File: src/rtl/pipe_share_arb.sv
// Round-robin arbiter feeding a shared, stall-free LAT-stage pipeline with flush/drain control.
// Optional per-requester saturating grant counters are built when PIPE_SHARE_ARB_STATS_EN is defined.
module pipe_share_arb #(
  parameter int N_REQ = 4,
  parameter int WIDTH = 8,
  parameter int LAT   = 3,
  parameter int CNT_W = 16,
  localparam int ID_W = (N_REQ > 1) ? $clog2(N_REQ) : 1,
  localparam int IF_W = $clog2(LAT + 1)
) (
  input  logic                   clk,
  input  logic                   rst,
  input  logic [N_REQ-1:0]       req_valid,
  input  logic [N_REQ*WIDTH-1:0] req_data,
  output logic [N_REQ-1:0]       req_ready,
  input  logic                   flush,
  output logic [WIDTH-1:0]       o_data,
  output logic                   o_valid,
  output logic [ID_W-1:0]        o_id,
`ifdef PIPE_SHARE_ARB_STATS_EN
  input  logic [ID_W-1:0]        stat_sel,
  output logic [CNT_W-1:0]       stat_count,
`endif
  output logic                   busy
);

  // state | meaning
  // IDLE  | nothing offered, grants still allowed
  // RUN   | words being accepted or in flight
  // DRAIN | flush seen; no grants, pipeline empties
  typedef enum logic [1:0] {IDLE = 2'd0, RUN = 2'd1, DRAIN = 2'd2} state_t;

  state_t                        state_q, state_d;
  logic [ID_W-1:0]               ptr_q, ptr_d;
  logic [IF_W-1:0]               inf_q, inf_d;
  logic [LAT-1:0]                vld_q;
  logic [LAT-1:0][WIDTH-1:0]     data_q;
  logic [LAT-1:0][ID_W-1:0]      id_q;

  logic                          grant_en;
  logic                          found;
  logic [ID_W-1:0]               gnt_idx;
  logic                          hs;
  logic                          word_exit;
  logic [WIDTH-1:0]              in_data;

  assign grant_en  = !flush && (state_q != DRAIN);
  assign word_exit = vld_q[LAT-1];

  // First valid requester at or after ptr, wrapping.
  always_comb begin
    int idx;
    found   = 1'b0;
    gnt_idx = '0;
    idx     = 0;
    for (int k = 0; k < N_REQ; k++) begin
      idx = int'(ptr_q) + k;
      if (idx >= N_REQ) idx = idx - N_REQ;
      if (!found && req_valid[idx]) begin
        found   = 1'b1;
        gnt_idx = ID_W'(idx);
      end
    end
  end

  assign hs        = grant_en && found;
  assign req_ready = hs ? (N_REQ'(1) << gnt_idx) : '0;
  assign in_data   = hs ? req_data[gnt_idx*WIDTH +: WIDTH] : '0;

  always_comb begin
    ptr_d = ptr_q;
    if (hs) begin
      if (gnt_idx == ID_W'(N_REQ - 1)) ptr_d = '0;
      else                             ptr_d = gnt_idx + ID_W'(1);
    end
  end

  always_comb begin
    inf_d = inf_q + IF_W'(hs) - IF_W'(word_exit);
  end

  always_comb begin
    state_d = state_q;
    case (state_q)
      IDLE: begin
        if (flush)           state_d = DRAIN;
        else if (|req_valid) state_d = RUN;
      end
      RUN: begin
        if (flush)                       state_d = DRAIN;
        else if (!hs && inf_q == '0)     state_d = IDLE;
      end
      DRAIN: begin
        if (!flush && inf_q == '0)       state_d = IDLE;
      end
      default: state_d = IDLE;
    endcase
  end

  always_ff @(posedge clk or negedge rst) begin
    if (!rst) begin
      state_q <= IDLE;
      ptr_q   <= '0;
      inf_q   <= '0;
      vld_q   <= '0;
      data_q  <= '0;
      id_q    <= '0;
    end else begin
      state_q   <= state_d;
      ptr_q     <= ptr_d;
      inf_q     <= inf_d;
      vld_q[0]  <= hs;
      data_q[0] <= in_data;
      id_q[0]   <= hs ? gnt_idx : '0;
      for (int s = 1; s < LAT; s++) begin
        vld_q[s]  <= vld_q[s-1];
        data_q[s] <= data_q[s-1];
        id_q[s]   <= id_q[s-1];
      end
    end
  end

  // Empty stages carry zero data/id, so the last stage drives the outputs directly.
  assign o_valid = vld_q[LAT-1];
  assign o_data  = data_q[LAT-1];
  assign o_id    = id_q[LAT-1];
  assign busy    = (state_q != IDLE) || (|vld_q);

`ifdef PIPE_SHARE_ARB_STATS_EN
  logic [CNT_W-1:0] cnt_q [N_REQ];

  always_ff @(posedge clk or negedge rst) begin
    if (!rst) begin
      for (int r = 0; r < N_REQ; r++) cnt_q[r] <= '0;
    end else if (hs && (cnt_q[gnt_idx] != {CNT_W{1'b1}})) begin
      cnt_q[gnt_idx] <= cnt_q[gnt_idx] + CNT_W'(1);
    end
  end

  assign stat_count = (int'(stat_sel) < N_REQ) ? cnt_q[stat_sel] : '0;
`endif

endmodule

File: config.mk
export PLATFORM = ihp-sg13g2
export DESIGN_NAME = pipe_share_arb
export DESIGN_NICKNAME = d
export VERILOG_FILES = /design/src/rtl/pipe_share_arb.sv
export SDC_FILE = /design/constraint.sdc
export NUM_CORES = 1
export LEC_CHECK = 0
export ABC_CLOCK_PERIOD_IN_PS = 1000
export BUFFER_PORTS_ARGS = -buffer_cell sg13g2_buf_4
export CORE_MARGIN = 20
export CORE_UTILIZATION = 48
export CTS_BUF_LIST = sg13g2_buf_8
export DETAILED_ROUTE_END_ITERATION = 7
export PLACE_DENSITY = 0.79
export SYNTH_ARGS = -nofsm -noshare
export SYNTH_HDL_FRONTEND = slang
export SYNTH_SLANG_ARGS = --single-unit
File: constraint.sdc
create_clock -name clk -period 1 [get_ports clk]
set_input_delay 0.05 -clock clk [delete_from_list [all_inputs] [get_ports clk]]
set_output_delay 0.05 -clock clk [all_outputs]
set_load 0.005 [all_outputs]
==> results of run 1 <==
[routing by layer]
metal   share of wire  global-route usage  vias to the layer above  wire length, um
Metal1              -                   -                      658                -
Metal2           0.51               0.150                      560             2970
Metal3           0.45              0.0878                       53             2610
Metal4          0.040             0.00169                        0              232
Metal5              0                   0                        -                0
[timing repair]
item,CTS,global route
pin swaps,1,3
gates resized for setup,4,4
setup buffers,0,2
endpoints found under the setup margin,13,14
[power by group through the flow]
stage / Clock [W] / Sequential, W / Combinational (W)
after detailed placement: 0 / 0.00286 / 0.00108
after global placement: 0 / 0.00283 / 0.00104
after floorplan: 0 / 0.00282 / 0.000696
after CTS: 0.00110 / 0.00284 / 0.00110
after global routing: 0.00116 / 0.00287 / 0.00121
final: 0.00108 / 0.00284 / 0.00113
[worst paths after layout]
path,from,to,slack (ps)
worst max-delay path,ptr_q[1],req_ready[0],-180
worst min-delay path,rst,data_q[14],80
worst max register to register,ptr_q[1],data_q[6],-170
worst min register to register,data_q[10],o_data[2],190
max in group asynchronous,rst,id_q[0],620
min in group clk,flush,state_q[0],80
[Yosys cell counts]
library cell	count	area, sq um
nor2_1	4	29.0
nor2_2	1	10.9
o21ai_1	11	99.8
buf_4	1	14.5
a21oi_1	12	109
buf_8	4	94.3
or3_2	1	14.5
nor2b_1	2	18.1
mux2_2	4	79.8
xnor2_1	3	43.5
and2_1	2	18.1
nor3_2	1	16.3
mux2_1	5	90.7
nand3b_1	3	38.1
nand2_2	1	10.9
a22oi_1	2	21.7
or2_2	1	10.9
and3_1	1	12.7
nor4_1	2	21.8
buf_1	11	79.8
a21o_1	9	114
nand2b_1	3	27.2
or2_1	2	18.1
inv_1	5	27.2
nand3_1	9	81.6
dfrbpq_1	39	1910
or3_1	2	25.4
nor2b_2	1	12.7
[registers in the layout, summed over array words and instances (netlist names)]
register  flops
vld_q         3
data_q       16
o_data        8
state_q       2
inf_q         2
ptr_q         2
o_id          2
id_q          4
[cell type report]
class | count | area share
Multi-Input combinational cell | 82 | 0.229
Clock buffer | 9 | 0.0510
Sequential cell | 39 | 0.460
Inverter | 5 | 0.00654
Timing Repair Buffer | 76 | 0.244
Clock inverter | 7 | 0.00916
[cells by family after synthesis]
logic type | count (synthesis)
simple gates | 36
compound gates | 34
mux | 9
buf+inv | 21
xor+xnor | 3
flops | 39
[through the flow]
step / utilization / cells / instance area [sq um]
floorplan: - / 142 / 3060
global placement: 0.644 / 200 / 3860
detailed placement: 0.644 / 200 / 3860
CTS: 0.690 / 216 / 4130
global route: 0.695 / 218 / 4160
finish: 0.695 / 218 / 4160
[worst max-delay path, stage by stage, from the launching register on]
cell and delay [ps]:
dfrbpq_2 210, mux2_2 190, o21ai_1 150, buf_1 120, nor2_2 50, nor2_2 60
and2_1 100, buf_4 90
==> summary.md, run 1 <==
| Metric | Value |
|---|---|
| Outcome | `finished, violations left` |
| Failing checks | `setup timing` |
| Seq pwr share | `0.563` |
| Simple-gate share of the synthesized area | `0.120` |
| Worst Skew | `about 1.9 ps` |
| Worst skew pair latency | `~160 ps` |
| Setup TNS | `-1970 ps` |
| TritonRoute pass-1 iters | `4` |
| # H-tree levels | `3` |
| Synthesis Warnings | `1` |
| Sw Ratio | `0.195` |
| Count of input and output buffers | `54` |
| Worst-path maximum fanout | `5` |
| Largest net degree at the start of global routing | `9` |
| Routed WL | `5810 um` |
| Ports | `55` |
| Final WS setup | `-176 ps` |
| CTS tree | `done` |
| ANT nets after route | `0` |
| WP data arrival | `between 1000 and 1500 ps` |
| Fmax | `851 MHz` |
| Sw Pwr | `0.000984 W` |
| Cts-stage hold buffer count | `0` |
| Final Hold Violating Endpoints | `0` |
| Clock power share | `0.214` |
| Post-DP HPWL | `around 4600 um` |
| Post-synthesis net count | `181` |
| Tcrit/Tclk final | `1.18` |
| Most frequent cells in the layout | `54 x buf_4, 37 x dfrbpq_1, 14 x buf_1` |
| Fillers | `247` |
| Die W | `120 um` |
| Crit end category | `output port` |
| Overall Global Routing Usage | `0.0579` |
| Commonest non-fill, non-tap cell in the layout | `buf_4` |
| RSZ-0062 raised after global routing | `true` |
| Clock root cell | `buf_8` |
| Die area | `0.0143 sq mm` |
| Placer Congestion | `0.585` |
| Max-fanout violation count | `0` |
| Combinational power share | `0.224` |
| Slew Limit Fails | `0` |
| DR WL/cell | `26.6 um` |
| Rows | `20` |
| Yosys reg bits | `39` |
| Vias per cell | `about 6` |
| Antenna Diode Count | `0` |
| Post-synthesis compound-gate area fraction | `0.113` |
| Remaining DRCs | `0` |
| Power Total | `0.00504 W` |
| Reg2Reg Depth | `8` |
| Die H | `between 100 and 150 um` |
| P per Cell Area | `1210 mW/mm^2` |
| Final hold slack | `80.7 ps` |
| Layout net count | `252` |
| Largest family of logic cells by synthesized area | `simple AND/OR/NAND/NOR gates` |
| Clock Path Buffers | `2` |
| Setup WS pre-CTS | `-89.9 ps` |
| Core area | `0.00599 sq mm` |
| Num CTS Buffers | `9` |
| Vias after detailed routing | `1271` |
| Post-synthesis mux area share | `0.0559` |
| Count of final setup violators | `13` |
| Setup CP Type | `reg -> out` |
| Initial drt markers | `81` |
| Synth Instances | `142` |
| Ratio of cells with drive above 1 in the final layout | `0.404` |
| Register area | `0.00191 sq mm` |
| Max Cap Viol | `0` |
| Slew @ Worst Pin | `roughly 260 ps` |
| Global route total overflow | `0` |
| Final worst path period need | `1180 ps` |
| CP Launch Type | `flop` |
| Initial Util | `0.510` |
| Vias in the first global route | `1355` |
| Clk sink count | `39` |
| Worst Path Required | `950 ps` |
| Xor and xnor area share after synthesis | `0.0143` |
| P_int | `0.00406 W` |
| Netlist cell types | `28` |
| CTS clk-pin slew, worst paths | `~30 ps` |
| Multi-input gate area | `951 sq um` |
| Min-delay worst type | `in -> async` |
| Syn Std Cell Area | `0.00305 sq mm` |
| First-pass GRT wire length | `around 8900 um` |
| Avg Synthesized Cell Area | `between 20 and 25 sq um` |
| Initial antenna violation count | `0` |
| Slew headroom | `0.897` |
| Syn-to-layout area delta | `36.3%` |
| Leakage power | `~160 nW` |
| Post-synthesis sequential area ratio | `0.626` |
| # Taps | `0` |
| Max IR drop VDD | `0.0108 V` |
No activity file was read; power rests on OpenSTA's default activity.
==> run 2: changes to the inputs <==
Settings changed: CELL_PAD_IN_SITES_DETAIL_PLACEMENT set to 1, CELL_PAD_IN_SITES_GLOBAL_PLACEMENT set to 2, CORE_UTILIZATION 48 to 32, PLACE_DENSITY 0.79 to unset, PLACE_DENSITY_LB_ADDON set to 0.1.
==> summary.md, run 2 (same netlist as run 1, synthesis figures left out) <==
| Metric | Value |
|---|---|
| Vias after detailed routing | `1258 (-1.0%)` |
| Placer Congestion | `0.534 (-8.7%)` |
| Top sig layer | `Metal4` |
| CP Launch Type | `flop` |
| CTS tree | `done` |
| Die W | `138 um (+15%)` |
| CP Capture Point | `req_ready[0]` |
| Metal4 WL | `21 um (-91%)` |
| Initial antenna violation count | `0 (unchanged)` |
| Worst-path maximum fanout | `6 (+1)` |
| Final core utilization | `0.473 (-0.221)` |
| Most frequent cells in the layout | `54 x buf_4, 37 x dfrbpq_1, 30 x buf_1` |
| Reg2Reg Depth | `7 (-1)` |
| Antenna Diode Count | `0 (unchanged)` |
| # H-tree levels | `3 (unchanged)` |
| Crit end category | `output port` |
| WP data arrival | `1060 ps (-70 ps)` |
| Vias per cell | `5.31 (-9.0%)` |
| Die area | `0.0189 sq mm (+32%)` |
| Slew headroom | `0.908 (+0.0117)` |
| Ports | `55 (unchanged)` |
| Largest net degree at the start of global routing | `9 (unchanged)` |
| Slew Limit Fails | `0 (unchanged)` |
| Largest reg by FF count | `data_q` |
| P per Cell Area | `1190 mW/mm^2 (-1.7%)` |
| Final Cell Area | `0.00436 sq mm (+4.8%)` |
| Final Hold Violating Endpoints | `0 (unchanged)` |
| Ratio of cells with drive above 1 in the final layout | `0.405 (+0.00139)` |
| Setup WS pre-CTS | `-61.5 ps (+28.4 ps)` |
| Max Cap Viol | `0 (unchanged)` |
| Metal2 WL | `3300 um (+11%)` |
| Post-DP HPWL | `4950 um (+6.8%)` |
| # Taps | `0 (unchanged)` |
| Num CTS Buffers | `9 (unchanged)` |
| Max-fanout violation count | `0 (unchanged)` |
| Die H | `138 um (+15%)` |
| Layout net count | `271 (+7.5%)` |
| Clk sink count | `39 (unchanged)` |
| Remaining DRCs | `0 (unchanged)` |
| CTS clk-pin slew, worst paths | `30 ps (about the same)` |
| Vias in the first global route | `1423 (+5.0%)` |
| Initial Util | `0.331 (-0.178)` |
| Max FFs per register | `16 (unchanged)` |
| Final worst path period need | `1110 ps (-69.5 ps)` |
| Cells after DPL | `206 (+3.0%)` |
| Routed WL | `6070 um (+4.5%)` |
| RSZ-0062 raised after global routing | `true` |
| Failing checks | `setup timing` |
| Setup CP Type | `reg -> out` |
| Clock root cell | `buf_8` |
| ANT nets after route | `0 (unchanged)` |
| Flop-to-flop setup slack | `-90 ps (+80 ps)` |
| Overall Global Routing Usage | `0.0454 (-0.0124)` |
| DR WL/cell | `25.6 um (-3.9%)` |
| Tcrit/Tclk final | `1.11 (-0.0695)` |
| Global route total overflow | `0 (unchanged)` |
| First-pass GRT wire length | `9400 um (+5.6%)` |
| Worst r2r src | `ptr_q[0]` |
| Fin cells | `237 (+8.7%)` |
| Outcome | `finished, violations left` |
| Worst Skew | `2.49 ps (+0.549 ps)` |
| Commonest non-fill, non-tap cell in the layout | `buf_4` |
| Slew @ Worst Pin | `230 ps (-29.4 ps)` |
| Min-delay worst type | `in -> reg` |
| Final WS setup | `-106 ps (+69.5 ps)` |
| Initial drt markers | `69 (-15%)` |
| Metal3 wire length | `2750 um (+5.5%)` |
| Critical Path Source | `ptr_q[0]` |
| Placed cell areas | `0.00393 sq mm (+2.0%)` |
| Worst skew pair latency | `170 ps (about the same)` |
| Count of input and output buffers | `54 (unchanged)` |
| Clock Path Buffers | `2 (unchanged)` |
| Syn-to-layout area delta | `42.8%` |
| Rows | `25 (+25%)` |
| Leakage power | `315 nW (+100%)` |
| Setup TNS | `-890 ps (+1080 ps)` |
| Fmax | `904 MHz (+6.3%)` |
| TritonRoute pass-1 iters | `4 (unchanged)` |
| Max IR drop VDD | `0.00786 V (-27%)` |
| Core area | `0.00921 sq mm (+54%)` |
| Count of final setup violators | `12 (-1)` |
| FF-to-FF End | `data_q[6]` |
| Worst Path Required | `950 ps (about the same)` |
## run 2: cell count changes in the layout (fill, tap and decap cells not counted), sizes merged
cell,change
buf,+19
## run 2: metal layers
layer,global-route usage,up-vias
Metal5,0,-
Metal4,0,0
Metal3,0.0699,6
Metal2,0.118,555
Metal1,-,697
## run 2: power breakdown
group	switching [W]	total, W	internal, W
Sequential	0.000123	0.00284	0.00271
Clock	0.000397	0.00108	0.000681
Combinational	0.000496	0.00128	0.000783
Total	0.00102	0.00519	0.00418
## run 2: timing repair
| item | 4_1_cts | 5_1_grt |
|---|---|---|
| hold buffers | 0 | 0 |
| resized for setup | 4 | 9 |
| pin swaps | 7 | 14 |
| endpoints found under the setup margin | 12 | 15 |
| setup buffers | 9 | 8 |
## run 2: final cells by class
| type | count | area, sq um |
|---|---|---|
| clock buffer | 9 | 212 |
| clock inverter | 7 | 38.1 |
| fill | 616 | 4850 |
| inverter | 5 | 30.8 |
| multi-input combinational | 82 | 960 |
| sequential | 39 | 1910 |
| timing repair buffer | 95 | 1200 |
## run 2: metrics by stage
stage	hold slack [ps]	total power [W]
final	65.2	0.00519
after global routing	70.0	0.00543
after CTS	54.8	0.00517
after detailed placement	185	0.00401
after global placement	184	0.00398
after floorplan	147	0.00352
## run 2: worst min path at each step
stage / endpoint / startpoint / depth (start not counted) / slack, ps
2_1_floorplan: data_q[0] / rst / 0 / 150
3_3_place_gp: id_q[2] / id_q[0] / 0 / 180
3_5_place_dp: data_q[15] / data_q[7] / 0 / 180
4_1_cts: state_q[1] / flush / 3 / 50
5_1_grt: state_q[1] / flush / 3 / 70
6_report: state_q[1] / flush / 3 / 70
## run 2: worst max-delay path: stages, from the launching register on
cell and delay [ps]:
dfrbpq_2 200, or2_2 150, a21o_1 130, nand2_2 70, buf_8 80, buf_2 70, and2_2 110, buf_8 70
==> run 3: changes to the inputs <==
Settings changed: CORE_UTILIZATION 32 to 31, CTS_BUF_LIST sg13g2_buf_8 to unset.
==> summary.md, run 3 (same netlist as run 1, synthesis figures left out) <==
| Metric | Value |
|---|---|
| Ports | `55 (unchanged)` |
| Worst Skew | `4.29 ps (+1.80 ps)` |
| Final Hold Violating Endpoints | `0 (unchanged)` |
| Slew headroom | `0.911 (+0.00258)` |
| Final WS setup | `-234 ps (-128 ps)` |
| Num CTS Buffers | `9 (unchanged)` |
| # Taps | `0 (unchanged)` |
| Metal2 WL | `3150 um (-4.6%)` |
| Leakage power | `332 nW (+5.2%)` |
| Worst r2r src | `ptr_q[1]` |
| Initial antenna violation count | `0 (unchanged)` |
| Count of input and output buffers | `54 (unchanged)` |
| Flop-to-flop setup slack | `-230 ps (-140 ps)` |
| Min-delay worst type | `in -> reg` |
| Max FFs per register | `16 (unchanged)` |
| Overall Global Routing Usage | `0.0458 (+0.000331)` |
| Routed WL | `6130 um (+1.0%)` |
| WP data arrival | `1340 ps (+280 ps)` |
| Largest reg by FF count | `data_q` |
| Hold Crit Depth | `3 (unchanged)` |
| Die H | `139 um (+1.1%)` |
| Reg2Reg Depth | `9 (+2)` |
| DR WL/cell | `26.8 um (+4.6%)` |
| Top sig layer | `Metal4` |
| Crit end category | `flop` |
| Outcome | `finished, violations left` |
| Multi-input gate area | `949 sq um (-1.1%)` |
| Worst-path maximum fanout | `7 (+1)` |
| Critical Path Source | `ptr_q[1]` |
| Final worst path period need | `1230 ps (+128 ps)` |
| Slew @ Worst Pin | `223 ps (-6.47 ps)` |
| Count of final setup violators | `13 (+1)` |
| Max IR drop VDD | `0.00686 V (-13%)` |
| CTS clk-pin slew, worst paths | `40 ps (about the same)` |
| Hold endpoint | `state_q[1]` |
| First-pass GRT wire length | `9660 um (+2.8%)` |
| Metal3 wire length | `2980 um (+8.4%)` |
| TritonRoute pass-1 iters | `3 (-1)` |
| Fillers | `626 (+1.6%)` |
| Ratio of cells with drive above 1 in the final layout | `0.415 (+0.00978)` |
| CP Launch Type | `flop` |
| Register area | `0.00191 sq mm (unchanged)` |
| Initial Util | `0.327 (-0.00483)` |
| Vias after detailed routing | `1289 (+2.5%)` |
| Metal4 WL | `3 um (-86%)` |
| Largest net degree at the start of global routing | `9 (unchanged)` |
| Max Cap Viol | `0 (unchanged)` |
| Vias in the first global route | `1492 (+4.8%)` |
| Clock Path Buffers | `2 (unchanged)` |
| Worst skew pair latency | `220 ps (+50 ps)` |
| Failing checks | `setup timing` |
| CTS tree | `done` |
| Clock root cell | `buf_4` |
| ANT nets after route | `0 (unchanged)` |
| Core area | `0.00934 sq mm (+1.5%)` |
| Cts-stage hold buffer count | `0 (unchanged)` |
| Layout net count | `264 (-2.6%)` |
| Antenna Diode Count | `0 (unchanged)` |
| Die W | `139 um (+1.1%)` |
| Tcrit/Tclk final | `1.23 (+0.128)` |
| Worst Hold Launch | `flush` |
| Commonest non-fill, non-tap cell in the layout | `buf_4` |
| P per Cell Area | `1140 mW/mm^2 (-4.7%)` |
| Vias per cell | `5.63 (+6.0%)` |
| Placer Congestion | `0.544 (+1.8%)` |
| Syn-to-layout area delta | `38.9%` |
| Max-fanout violation count | `0 (unchanged)` |
| Post-DP HPWL | `4870 um (-1.7%)` |
| Die area | `0.0194 sq mm (+2.3%)` |
| Setup WS pre-CTS | `-62.0 ps (-0.518 ps)` |
| Setup CP Type | `reg -> reg` |
| Final core utilization | `0.454 (-0.0195)` |
| Initial drt markers | `38 (-45%)` |
| Fmax | `810 MHz (-10%)` |
| Clk sink count | `39 (unchanged)` |
| # H-tree levels | `3 (unchanged)` |
| Rows | `25 (unchanged)` |
| FF-to-FF End | `data_q[7]` |
| Slew Limit Fails | `0 (unchanged)` |
| Most frequent cells in the layout | `63 x buf_4, 37 x dfrbpq_1, 25 x buf_1` |
| RSZ-0062 raised after global routing | `true` |
| Global route total overflow | `0 (unchanged)` |
| Remaining DRCs | `0 (unchanged)` |
| Worst Path Required | `1100 ps (+150 ps)` |
run 3: metal layers:
| metal | track usage | vias to the layer above |
|---|---|---|
| Metal3 | 0.0770 | 2 |
| Metal2 | 0.110 | 603 |
| Metal4 | 0 | 0 |
| Metal5 | 0 | - |
| Metal1 | - | 684 |
run 3: critical path, cell delays in order, from the launching register on:
cell and delay, ps:
dfrbpq_2 200, buf_2 90, or2_2 140, a21o_1 130, nand2_2 50, buf_2 80
buf_8 70, buf_8 70, mux2_2 170, a21o_1 120
run 3: worst max-delay path by stage:
stage / end / slack (ps) / cells past startpoint
4_1_cts: req_ready[0] / -220 / 7
2_1_floorplan: data_q[2] / -50 / 7
3_3_place_gp: data_q[7] / -40 / 6
6_report: data_q[7] / -230 / 9
3_5_place_dp: data_q[7] / -60 / 6
5_1_grt: data_q[7] / -300 / 9
run 3: power by group:
part           internal, W  switching (W)
combinational     0.000776       0.000493
clock             0.000388       0.000332
sequential         0.00271       0.000118
run 3: repair_timing:
item,4_1_cts,5_1_grt
gates resized for setup,7,8
setup endpoints to repair,13,14
pin swaps,8,10
setup buffers,10,5
run 3: per-stage QoR:
stage | total power [W] | instance area (sq um) | hold WS (ps) | std cells | setup TNS [ps]
2_1_floorplan | 0.00352 | 3060 | 147 | 142 | -282
3_3_place_gp | 0.00396 | 3900 | 184 | 203 | -225
3_5_place_dp | 0.00399 | 3900 | 185 | 203 | -349
4_1_cts | 0.00480 | 4160 | 16.3 | 224 | -2270
5_1_grt | 0.00507 | 4240 | 14.9 | 229 | -3570
6_report | 0.00481 | 4240 | 21.2 | 229 | -2580
run 3: final cells by class:
| cell class | instances | share of cell area |
|---|---|---|
| Clock buffer | 14 | 0.0394 |
| Clock inverter | 1 | 0.00128 |
| Inverter | 5 | 0.00770 |
| Multi-Input combinational cell | 82 | 0.224 |
| Sequential cell | 39 | 0.451 |
| Timing Repair Buffer | 88 | 0.276 |
